`src/rtl/imm_decode_stage.sv`:
```
// Registered immediate-decode stage: classifies each instruction format, builds
// the XLEN-wide immediate and an illegal flag, and queues the result in a small
// in-order FIFO that decouples fetch from execute.
module imm_decode_stage #(
  parameter int unsigned XLEN  = 64,
  parameter int unsigned DEPTH = 2
) (
  input  logic                     clk,
  input  logic                     rst,
  input  logic                     flush,
  input  logic                     in_valid,
  output logic                     in_ready,
  input  logic [31:0]              in_instr,
  input  logic [XLEN-1:0]          in_pc,
  output logic                     out_valid,
  input  logic                     out_ready,
  output logic [31:0]              out_instr,
  output logic [XLEN-1:0]          out_pc,
  output logic [XLEN-1:0]          out_imm,
  output logic [2:0]               out_fmt,
  output logic                     out_illegal,
  output logic [$clog2(DEPTH):0]   count
);

  localparam int unsigned PTR_W = $clog2(DEPTH);
  localparam int unsigned CNT_W = PTR_W + 1;

  typedef enum logic [2:0] {
    FMT_NONE = 3'd0,
    FMT_I    = 3'd1,
    FMT_S    = 3'd2,
    FMT_B    = 3'd3,
    FMT_U    = 3'd4,
    FMT_J    = 3'd5
  } fmt_e;

  typedef struct packed {
    logic [31:0]     instr;
    logic [XLEN-1:0] pc;
    logic [XLEN-1:0] imm;
    fmt_e            fmt;
    logic            illegal;
  } entry_t;

  logic [6:0]  opcode;
  logic [2:0]  funct3;
  logic        is_shift;
  logic [63:0] imm_i, imm_s, imm_b, imm_u, imm_j;
  logic [63:0] dec_imm64;
  fmt_e        dec_fmt;
  logic        dec_illegal;
  entry_t      new_entry;

  assign opcode   = in_instr[6:0];
  assign funct3   = in_instr[14:12];
  assign is_shift = (funct3 == 3'b001) || (funct3 == 3'b101);

  // Immediates are built 64 bits wide and truncated; sign extension to 64 then
  // truncation equals sign extension to XLEN for both legal widths.
  assign imm_i = {{52{in_instr[31]}}, in_instr[31:20]};
  assign imm_s = {{52{in_instr[31]}}, in_instr[31:25], in_instr[11:7]};
  assign imm_b = {{52{in_instr[31]}}, in_instr[7], in_instr[30:25], in_instr[11:8], 1'b0};
  assign imm_u = {{32{in_instr[31]}}, in_instr[31:12], 12'b0};
  assign imm_j = {{44{in_instr[31]}}, in_instr[19:12], in_instr[20], in_instr[30:21], 1'b0};

  // Format classification, immediate selection and legality check of the input word
  always_comb begin
    dec_fmt     = FMT_NONE;
    dec_imm64   = '0;
    dec_illegal = 1'b0;
    if (in_instr[1:0] != 2'b11) begin
      dec_illegal = 1'b1;
    end else begin
      unique case (opcode)
        7'b0010011: begin
          dec_fmt = FMT_I;
          if (is_shift) begin
            if (XLEN == 64) begin
              dec_imm64 = {58'b0, in_instr[25:20]};
            end else begin
              dec_imm64   = {59'b0, in_instr[24:20]};
              dec_illegal = in_instr[25];
            end
          end else begin
            dec_imm64 = imm_i;
          end
        end
        7'b0000011, 7'b1100111, 7'b1110011: begin
          dec_fmt   = FMT_I;
          dec_imm64 = imm_i;
        end
        7'b0011011: begin
          if (XLEN == 64) begin
            dec_fmt = FMT_I;
            if (is_shift) begin
              dec_imm64   = {59'b0, in_instr[24:20]};
              dec_illegal = in_instr[25];
            end else begin
              dec_imm64 = imm_i;
            end
          end else begin
            dec_illegal = 1'b1;
          end
        end
        7'b0100011: begin
          dec_fmt   = FMT_S;
          dec_imm64 = imm_s;
        end
        7'b1100011: begin
          dec_fmt   = FMT_B;
          dec_imm64 = imm_b;
        end
        7'b0110111, 7'b0010111: begin
          dec_fmt   = FMT_U;
          dec_imm64 = imm_u;
        end
        7'b1101111: begin
          dec_fmt   = FMT_J;
          dec_imm64 = imm_j;
        end
        7'b0110011: begin
          dec_fmt = FMT_NONE;
        end
        7'b0111011: begin
          dec_illegal = (XLEN != 64);
        end
        default: begin
          dec_illegal = 1'b1;
        end
      endcase
    end
    if (dec_illegal) begin
      dec_fmt   = FMT_NONE;
      dec_imm64 = '0;
    end
  end

  // Pack the decoded result into a FIFO entry
  always_comb begin
    new_entry         = '0;
    new_entry.instr   = in_instr;
    new_entry.pc      = in_pc;
    new_entry.imm     = dec_imm64[XLEN-1:0];
    new_entry.fmt     = dec_fmt;
    new_entry.illegal = dec_illegal;
  end

  logic [PTR_W-1:0] rd_ptr_q, rd_ptr_d;
  logic [PTR_W-1:0] wr_ptr_q, wr_ptr_d;
  logic [CNT_W-1:0] count_q, count_d;
  entry_t           mem_q [DEPTH];
  entry_t           mem_d [DEPTH];
  logic             push, pop;
  entry_t           head;

  assign in_ready  = (count_q < CNT_W'(DEPTH));
  assign out_valid = (count_q != '0);
  assign push      = in_valid && in_ready;
  assign pop       = out_valid && out_ready;
  assign head      = mem_q[rd_ptr_q];

  // FIFO next state; flush discards everything including a same-cycle push
  always_comb begin
    mem_d    = mem_q;
    rd_ptr_d = rd_ptr_q;
    wr_ptr_d = wr_ptr_q;
    count_d  = count_q;
    if (flush) begin
      rd_ptr_d = '0;
      wr_ptr_d = '0;
      count_d  = '0;
    end else begin
      if (push) begin
        mem_d[wr_ptr_q] = new_entry;
        wr_ptr_d        = wr_ptr_q + PTR_W'(1);
      end
      if (pop) begin
        rd_ptr_d = rd_ptr_q + PTR_W'(1);
      end
      count_d = count_q + CNT_W'(push) - CNT_W'(pop);
    end
  end

  // FIFO state register with synchronous reset
  always_ff @(posedge clk) begin
    if (rst) begin
      rd_ptr_q <= '0;
      wr_ptr_q <= '0;
      count_q  <= '0;
      for (int unsigned i = 0; i < DEPTH; i++) begin
        mem_q[i] <= '0;
      end
    end else begin
      rd_ptr_q <= rd_ptr_d;
      wr_ptr_q <= wr_ptr_d;
      count_q  <= count_d;
      mem_q    <= mem_d;
    end
  end

  // Head payload, forced to zero whenever nothing is valid
  always_comb begin
    out_instr   = '0;
    out_pc      = '0;
    out_imm     = '0;
    out_fmt     = '0;
    out_illegal = 1'b0;
    if (out_valid) begin
      out_instr   = head.instr;
      out_pc      = head.pc;
      out_imm     = head.imm;
      out_fmt     = head.fmt;
      out_illegal = head.illegal;
    end
  end

  assign count = count_q;

endmodule

```
`config.mk`:
```
export PLATFORM = asap7
export DESIGN_NAME = imm_decode_stage
export DESIGN_NICKNAME = d
export VERILOG_FILES = /design/src/rtl/imm_decode_stage.sv
export SDC_FILE = /design/constraint.sdc
export NUM_CORES = 1
export LEC_CHECK = 0
export BUFFER_PORTS_ARGS = -buffer_cell BUFx2_ASAP7_75t_R
export CAP_MARGIN = 25
export CORE_ASPECT_RATIO = 1.4
export CORE_MARGIN = 1
export CORE_UTILIZATION = 60
export CORNER = BC
export CTS_BUF_LIST = BUFx8_ASAP7_75t_R
export DETAILED_ROUTE_END_ITERATION = 6
export PLACE_DENSITY = 0.95
export SYNTH_ARGS = -nofsm -noshare
export SYNTH_HDL_FRONTEND = slang
export SYNTH_SLANG_ARGS = --single-unit
```
`constraint.sdc`:
```
# times in ps, capacitances in fF
create_clock -name clk -period 510 [get_ports clk]
set_input_delay 51 -clock clk [delete_from_list [all_inputs] [get_ports clk]]
set_output_delay 51 -clock clk [all_outputs]
set_load 10 [all_outputs]
```
# Word-level counts from Yosys, hierarchy flattened
# Index checks and enable logic that the tools add are counted.
[totals] register_bits=332 in_bits=101 out_inout_bits=168 elab_cells=72
[classes] addsub=4 order_cmp=4 eq_ne=15 n_mux=22 bitwise_logic=3 reduce_logical=11
[op_table] cell="two-way mux 164 bit" n=4
[op_table] cell="case mux 64 bit (7 select lines)" n=1
[op_table] cell="two-way mux 64 bit" n=6
[op_table] cell="bitwise mux 328 bit" n=1
[op_table] cell="demux 164 bit (select 1 bit)" n=1
[op_table] cell="two-way mux 32 bit" n=1
[op_table] cell="== test 7 x 6 -> 1 bit, second input constant" n=4
[op_table] cell="== test 7 bit, second input constant" n=4
[op_table] cell="== test 7 x 5 -> 1 bit, second input constant" n=3
[op_table] cell="case mux 3 bit (5 select lines)" n=1
[op_table] cell="OR reduction 11 bit" n=1
[op_table] cell="two-way mux 3 bit" n=3
[op_table] cell="== test 7 x 2 -> 1 bit, second input constant" n=1
[op_table] cell="OR reduction 5 bit" n=1
[op_table] cell="greater-or-equal comparator 2 bit, second input constant" n=2
[op_table] cell="NOT 1 -> 2 bit" n=2
[op_table] cell="OR reduction 2 bit" n=2
[op_table] cell="== test 3 x 1 -> 1 bit, second input constant" n=1
[op_table] cell="== test 3 bit, second input constant" n=1
[op_table] cell="logical AND 1 bit" n=3
[op_table] cell="two-way mux 1 bit" n=3
[op_table] cell="OR reduction 3 bit" n=1
[op_table] cell="adder 1 bit, second input constant" n=2
[op_table] cell="adder 2 x 1 -> 2 bit" n=1
[op_table] cell="other kinds (9)" n=9

# Longest topological paths before layout
# Gate-level depths: netlist of run 1.
[logic_depth] ltp_word=7 depth_mapped=8 mapped_depth_nobuf=5

# Worst setup path after synthesis of run 1
# OpenSTA, ideal clock, no wires.
[synth_path] path_kind="register to output" from="register count_q[1] (netlist: count[1])" to="output port out_imm[32]" arrival_time_ps=255.0 t_required_ps=459.0 setup_slack_ps=204.0 path_stages_with_launch=6 path_cell_list="DFFHQNx1 BUFx6f NAND2x1 BUFx2 OA211x2 BUFx2"
[synth_via] elab_chain_cells=2
[synth_lines] item="start, declared" line="150" text="logic [CNT_W-1:0] count_q, count_d;"
[synth_lines] item="start signal, assigned" line="196" text="count_q <= count_d;"
[synth_lines] item="nonzero test 2 bit" line="157" text="assign out_valid = (count_q != '0);"
[synth_lines] item="via out_valid" line="15" text="output logic out_valid,"
[synth_lines] item="two-way mux 64 bit" line="208" text="if (out_valid) begin"
[synth_lines] item="end, declared" line="19" text="output logic [XLEN-1:0] out_imm,"
# The timed path passes the listed nets, and every way through them passes these cells.

# Final worst setup path of run 1
[layout_path] from="register count_q[1] (netlist: count[1])" to="output port out_pc[11]"
[layout_via] elab_chain_cells=2
[layout_lines] item="nonzero test 2 bit" line="157"
[layout_lines] item="two-way mux 64 bit" line="208"
[layout_lines] item="end, declared" line="18" text="output logic [XLEN-1:0] out_pc,"
# Every way passes these cells.

==> results.toml, run 1 <==
[run_status]
status = "finished, final reports clean"

[critical_path]
r2r_end = "mem_q[189]"
r2r-start = "count[1]"
cp_cell_sequence = "NAND2x2 > BUFx6f > OA211x2 > BUFx2"
cpMaxStageDelayCell = "DFFHQNx1"
timing.reg2reg.setup_slack_ps = 205
critPathMaxFanout = 70
cp.required_ps = 459
arrival_ps = 367
worst-setup-path-type = "reg -> out"
critPathMaxStageDelay_ps = 64
reg2regPathDepth = 5
endpoint_kind = "output port"
startpoint_type = "flip-flop"

[sta]
clock_skew_ps = 3.300
setup_slack_ps = 91.66
finalCriticalPeriod_ps = 418.3
slew_violations = 0
tns_ps = 0
rsz0062_at_grt = "false"
max-slew-margin-rel_pct = 1.334
min_period_over_period_pct = 82.03
worst_slew_pin_slew_ps = 315.7
fmax_mhz = 2390
hold_viol_final = 0
setup_viol = 0

[layout]
final_common_cell = "OA211x2"
drive_above_1_share_pct = 48.59
design_area_um2 = 210.2
fill_cells = 1476
area_delta_synth_final_pct = 10.22
antenna_cells = 0
num-nets-final = 1716
final_util_pct = 67.36
layout_common_cells = "333 x OA211x2, 268 x BUFx2, 267 x DFFHQNx1"

[floorplan]
dieHeight_um = 23.10
die_w_um = 17.07
die_area_um2 = 394.2
coreArea_um2 = 312.1
rows = 77
pin_count = 269
initial_utilization_pct = 61.12

[synth]
ys_ff_latch = 268
synth.avg_cell_area_um2 = 0.1291
syn_nets = 1579
synthFlopType = "DFFHQNx1"
ys_warn_count = 1
synth.distinct_cells = 37
ys_async_sr_fraction_pct = 0
synth-seq-area-share_pct = 40.97
synthCells = 1478
synthesis.area_um2 = 190.8

[cts]
h-tree-depth = 1
clock_path_buffers = 3
cts_buffers = 28
holdBufCountCts = 0
clock-sinks = 268
post_cts_resized = 0
insertion_delay_ps = 63
post-cts-setup-buffers = 0
clk_pin_slew_worst_paths_ps = 13
cts_tree = "built"
clockRootBuffer = "BUFx8"

[flow_run]
maxCapViolCount = 0

[routing]
routed_via_density = 7.988
wl_um = 4192
dr.pass1.iters = 4
vias = 14300
drt_iter0_markers = 503
drc_errors = 0
post_drt_wl_per_cell_um = 2.342
postRouteAntennaNets = 0

[place]
io_buffers = 268
dp_hpwl_um = 2778
place_area_um2 = 203.4
pre_cts_ws_ps = 198.4
globalplace.congestion = 0.5609

[global_route]
grt_overflow_total = 0
grt_max_degree = 103
grt.total_usage_pct = 12.44
grt_pass1_vias = 13370
grt_pass1_wl_um = 6555

[hold_path]
hp-class = "in -> reg"
min_path_cells = 2
hold_end = "mem_q[244]"
worstHoldStart = "in_pc[12]"

[power_and_ir_drop]
p_leak_nw = 143.2
vdd_drop_max_mv = 3.125
p_per_area_nw_per_um2 = 8034
metrics by stage:
stage / power (mW) / hold WS [ps] / std cells
2_1_floorplan: 1.073 / 35.19 / 1478
3_3_place_gp: 1.113 / 35.97 / 1738
3_5_place_dp: 1.117 / 36.78 / 1739
4_1_cts: 1.687 / 4.503 / 1790
5_1_grt: 1.722 / 4.021 / 1790
6_report: 1.689 / 6.937 / 1790
synth_stat cells (2+ instances only):
cell	instances	area, um^2
AOI221x1	2	0.4082
INVx1	155	6.780
BUFx3	16	1.400
AOI211x1	3	0.5249
OR3x1	7	0.6124
AO22x1	5	0.6561
AO221x1	23	3.353
AND2x2	8	0.6998
NOR2x1	6	0.5249
AND3x1	15	1.312
NAND2x1	261	22.83
INVx3	2	0.1458
AOI21x1	28	3.266
AND5x2	3	0.8748
DFFHQNx1	268	78.15
OR4x1	3	0.3062
AND4x1	4	0.4082
OA211x2	333	38.84
AO21x1	25	2.187
AO32x1	24	2.799
OR2x2	89	7.786
AO31x2	2	0.4666
BUFx6f	7	1.021
AND3x2	2	0.2041
OA21x2	26	2.654
BUFx2	150	10.94
area by class of cell:
class	instances	area [um^2]	share of cell area, %
timing repair buffer	282	21.70	10.32
inverter	157	6.955	3.308
tap	154	4.491	2.136
multi-input combinational	878	92.07	43.79
sequential	268	78.18	37.18
clock buffer	35	6.124	2.913
clock inverter	16	0.7290	0.3467
worst max-delay path, delay by kind of cell (launching register included):
kind | cells | cell delay, ps
AND/OR/NAND/NOR | 1 | 58
flip-flops | 1 | 64
AO/OA/AOI/OAI | 1 | 60
buffers and inverters | 2 | 65
worst max-delay path by stage:
| stage | start | slack [ps] | to |
|---|---|---|---|
| 2_1_floorplan | count[1] | 204 | out_imm[32] |
| 3_3_place_gp | count[1] | 202 | out_pc[43] |
| 3_5_place_dp | count[1] | 198 | out_pc[43] |
| 4_1_cts | count[1] | 128 | out_pc[50] |
| 5_1_grt | count[1] | 107 | out_pc[43] |
| 6_report | count[1] | 92 | out_pc[11] |
cell families after synthesis:
| kind of cell | share of synthesized area, % |
|---|---|
| XOR/XNOR | 0.1682 |
| AND/OR/NAND/NOR | 19.06 |
| AO/OA/AOI/OAI | 28.98 |
| buffers and inverters | 10.83 |
| flip-flops | 40.97 |
report_power, final:
part | switching (mW) | internal, mW | total [mW] | leakage, nW
clock | 0.276 | 0.315 | 0.591 | 5.62
combinational | 0.127 | 0.104 | 0.231 | 93.7
sequential | 0.0265 | 0.841 | 0.867 | 43.9
registers in the layout, summed over array words and instances (netlist names):
register  cells
mem_q       264
rd_ptr_q      1
count         2
wr_ptr_q      1
metal layers:
metal	track usage [%]	vias to the layer above	part of all wire, %	wire, um
M3	26.69	1125	51	2121
M1	-	5363	-	-
M6	0	0	0	0
M2	26.89	7598	31	1319
M5	3.714	0	5.2	218
M7	0	-	0	0
M4	3.085	213	13	532
Power figures use the tool's default switching activity.
==> run 2, diff against run 1 <==
CORE_UTILIZATION = 53   (was 60)
PLACE_DENSITY = 0.91   (was 0.95)
clock period = 350 ps   (was 510 ps; I/O delays follow)
==> results.toml, run 2 (synthesis results as in run 1) <==
[routing]
vias = 15120
dr.pass1.iters = 4
drt_iter0_markers = 440
post_drt_wl_per_cell_um = 2.332
routed_via_density = 7.843
wl_um = 4496
drc_errors = 0
postRouteAntennaNets = 0

[sta]
clock_skew_ps = 4.680
setup_slack_ps = 31.53
slew_violations = 0
tns_ps = 0
setup_viol = 0
fmax_mhz = 3140
min_period_over_period_pct = 90.99
max-slew-margin-rel_pct = 10.68
hold_viol_final = 0
finalCriticalPeriod_ps = 318.5
worst_slew_pin_slew_ps = 285.8
rsz0062_at_grt = "false"

[global_route]
grt_max_degree = 125
use_m3_pct = 25.95
grt_busiest_layer = "M3"
grt_overflow_total = 0
grt.total_usage_pct = 11.85
grt_pass1_wl_um = 6932
grt_pass1_vias = 13980
use_m2_pct = 24.20
grt_util_m4_pct = 3.635

[critical_path]
arrival_ps = 283
endpoint_kind = "output port"
reg2regPathDepth = 5
worst-setup-path-type = "reg -> out"
r2r_end = "mem_q[286]"
critPathMaxFanout = 91
r2r-start = "count[1]"
startpoint_type = "flip-flop"
timing.reg2reg.setup_slack_ps = 59
cp.required_ps = 315

[layout]
layout_common_cells = "386 x BUFx2, 333 x OA211x2, 267 x DFFHQNx1"
area_delta_synth_final_pct = 15.50
largest-register = "mem_q"
multi_input_area_um2 = 92.07
seq_area_um2 = 78.18
num-nets-final = 1842
antenna_cells = 0
largest_register_ffs = 264
final_common_cell = "BUFx2"
fill_cells = 1579
drive_above_1_share_pct = 52.55

[floorplan]
pin_count = 269
rows = 82
die_area_um2 = 440.8
initial_utilization_pct = 53.90
dieHeight_um = 24.45
coreArea_um2 = 353.9
die_w_um = 18.03

[power_and_ir_drop]
power.total_mw = 2.561
p_per_area_nw_per_um2 = 11620
vdd_drop_max_mv = 7.560
p_leak_nw = 149.6

[place]
dp_hpwl_um = 2866
io_buffers = 268
globalplace.congestion = 0.5699
pre_cts_ws_ps = 99.40

[cts]
clockRootBuffer = "BUFx8"
clock-sinks = 268
clock_path_buffers = 3
clk_pin_slew_worst_paths_ps = 13
cts_buffers = 29
cts_tree = "built"
insertion_delay_ps = 65
h-tree-depth = 1

[hold_path]
hold_end = "mem_q[287]"
worstHoldStart = "in_pc[55]"
hp-class = "in -> reg"
min_path_cells = 3

[flow_run]
maxCapViolCount = 0

[run_status]
status = "finished, final reports clean"
## run 2: power by group
group	internal [mW]	switching (mW)	total, mW
Clock	0.512	0.419	0.931
Combinational	0.170	0.196	0.366
Sequential	1.23	0.0381	1.26
## run 2: cell type report
type | instances | share of cell area, %
inverters | 157 | 3.157
clock buffers | 39 | 3.097
repair buffers | 407 | 13.95
multi-input cells | 878 | 41.79
clock inverters | 15 | 0.3507
flip-flops and latches | 268 | 35.48
well taps | 164 | 2.171
## run 2: metal layers
layer	wire length, um	vias up
M7	0	-
M6	1	0
M5	213	2
M4	581	227
M3	2323	1199
M2	1375	8076
M1	-	5617
## run 2: through the flow
stage	hold slack, ps	cells	utilization (%)	instance area (um^2)
floorplan	35.19	1478	-	190.8
global placement	36.20	1756	57.68	204.1
detailed placement	36.83	1756	57.68	204.1
CTS	0.003157	1924	62.17	220.0
global route	0.004344	1928	62.26	220.3
finish	1.916	1928	62.26	220.3
## run 2: repair_timing
item / 4_1_cts / 5_1_grt
setup buffers: 0 / 0
hold buffers: 114 / 4
hold endpoints to repair: 121 / 4
resized for setup: 0 / 0
## run 2: worst max path at each step
| stage | end | slack [ps] | from |
|---|---|---|---|
| 6_report | out_imm[19] | 32 | count[1] |
| 3_5_place_dp | mem_q[119] | 99 | count[1] |
| 5_1_grt | out_pc[39] | 26 | rd_ptr_q |
| 2_1_floorplan | out_imm[32] | 60 | count[1] |
| 4_1_cts | out_imm[14] | 37 | rd_ptr_q |
| 3_3_place_gp | mem_q[126] | 105 | count[1] |
## run 2: critical path, cell delays in order, from the launching register on
cell      delay (ps)
DFFHQNx1          65
NAND2x2           16
BUFx6f            27
OA211x2           54
BUFx2             27
==> run 3, diff against run 2 <==
HOLD_SLACK_MARGIN = 5.0   (was not set)
==> results.toml, run 3 (synthesis results as in run 1) <==
[cts]
clk_pin_slew_worst_paths_ps = 13
h-tree-depth = 1
cts_buffers = 29
clock_path_buffers = 3
cts_tree = "built"
insertion_delay_ps = 65
clockRootBuffer = "BUFx8"
post-cts-setup-buffers = 0
clock-sinks = 268

[run_status]
status = "finished, final reports clean"

[power_and_ir_drop]
switching_share_pct = 25.67
vdd_drop_max_mv = 7.802
p_switching_mw = 0.6619
p_seq_share_pct = 49.0
p_leak_nw = 152.3
pwr-share-clk_pct = 36.2
p_comb_share_pct = 14.8
p_per_area_nw_per_um2 = 11470
p_int_mw = 1.917

[routing]
routed_via_density = 7.724
vias = 15360
drc_errors = 0
wl_um = 4688
postRouteAntennaNets = 0
post_drt_wl_per_cell_um = 2.357
dr.pass1.iters = 4
drt_iter0_markers = 378

[layout]
largest-register = "mem_q"
largest_register_ffs = 264
antenna_cells = 0
final_common_cell = "BUFx2"
num-nets-final = 1903
layout_common_cells = "447 x BUFx2, 333 x OA211x2, 267 x DFFHQNx1"
drive_above_1_share_pct = 54.14
area_delta_synth_final_pct = 17.83
design_area_um2 = 224.8
final_util_pct = 63.51
fill_cells = 1514

[hold_path]
hp-class = "in -> reg"

[flow_run]
maxCapViolCount = 0

[sta]
hold_viol_final = 0
finalCriticalPeriod_ps = 324.9
setup_slack_ps = 25.10
tns_ps = 0
min_period_over_period_pct = 92.83
whs_ps = 7.526
setup_viol = 0
fmax_mhz = 3078
worst_slew_pin_slew_ps = 192.1
rsz0062_at_grt = "false"
slew_violations = 0
clock_skew_ps = 4.181
max-slew-margin-rel_pct = 39.96

[critical_path]
startpoint_type = "flip-flop"
worst-setup-path-type = "reg -> out"
cp_cell_sequence = "NAND2x2 > BUFx6f > OA211x2 > BUFx2"
arrival_ps = 290
cp.required_ps = 315
cpMaxStageDelayCell = "DFFHQNx1"
endpoint_kind = "output port"
critPathMaxStageDelay_ps = 64
critPathMaxFanout = 91

[global_route]
grt_pass1_vias = 14330
grt.total_usage_pct = 12.34
grt_overflow_total = 0
grt_pass1_wl_um = 7221
grt_max_degree = 125

[floorplan]
die_area_um2 = 440.8
die_w_um = 18.03
rows = 82
pin_count = 269
initial_utilization_pct = 53.90
coreArea_um2 = 353.9
dieHeight_um = 24.45

[place]
globalplace.congestion = 0.5699
dp_hpwl_um = 2866
place_area_um2 = 204.1
pre_cts_ws_ps = 99.40
io_buffers = 268
==> run 3: power groups by stage <==
| stage | clock network, mW | logic, mW | registers (mW) |
|---|---|---|---|
| finish | 0.934 | 0.381 | 1.26 |
| floorplan | 0 | 0.270 | 1.29 |
| CTS | 0.932 | 0.375 | 1.26 |
| detailed placement | 0 | 0.329 | 1.30 |
| global placement | 0 | 0.325 | 1.30 |
| global route | 0.969 | 0.395 | 1.27 |
==> run 3: critical path: cells and delay by family (launching register included) <==
kind            cells  cell delay (ps)
compound gates      1               55
buf+inv             2               53
flops               1               64
simple gates        1               15
==> run 3: worst paths after layout <==
kind	start	cells after the start	endpoint	slack, ps
hold reg to reg	mem_q[157]	1	mem_q[157]	37
setup reg to reg	count[1]	3	mem_q[76]	83
hold / removal	in_instr[16]	3	mem_q[312]	8
setup / recovery	count[1]	4	out_instr[9]	25
==> run 3: area by class of cell <==
type,instances,area [um^2],area share (%)
timing repair buffer,468,35.18,15.65
inverter,157,6.955,3.094
sequential,268,78.18,34.78
tap,164,4.782,2.128
clock inverter,15,0.7727,0.3438
clock buffer,39,6.823,3.036
multi-input combinational,878,92.07,40.96
==> run 3: timing repair <==
action,4_1_cts,5_1_grt
resized for setup,0,0
hold buffers,177,2
hold endpoints to repair,178,2
==> run 3: stage by stage <==
step	total power, mW	cells
floorplan	1.563	1478
global placement	1.622	1756
detailed placement	1.627	1756
CTS	2.571	1987
global route	2.630	1989
finish	2.579	1989
==> run 3: layer usage <==
metal / vias up / GRT usage [%] / wire length [um]
M7: - / 0 / 0
M6: 0 / 0 / 0
M5: 0 / 4.094 / 243
M4: 238 / 3.679 / 587
M3: 1224 / 26.68 / 2413
M2: 8163 / 25.45 / 1443
M1: 5739 / - / -
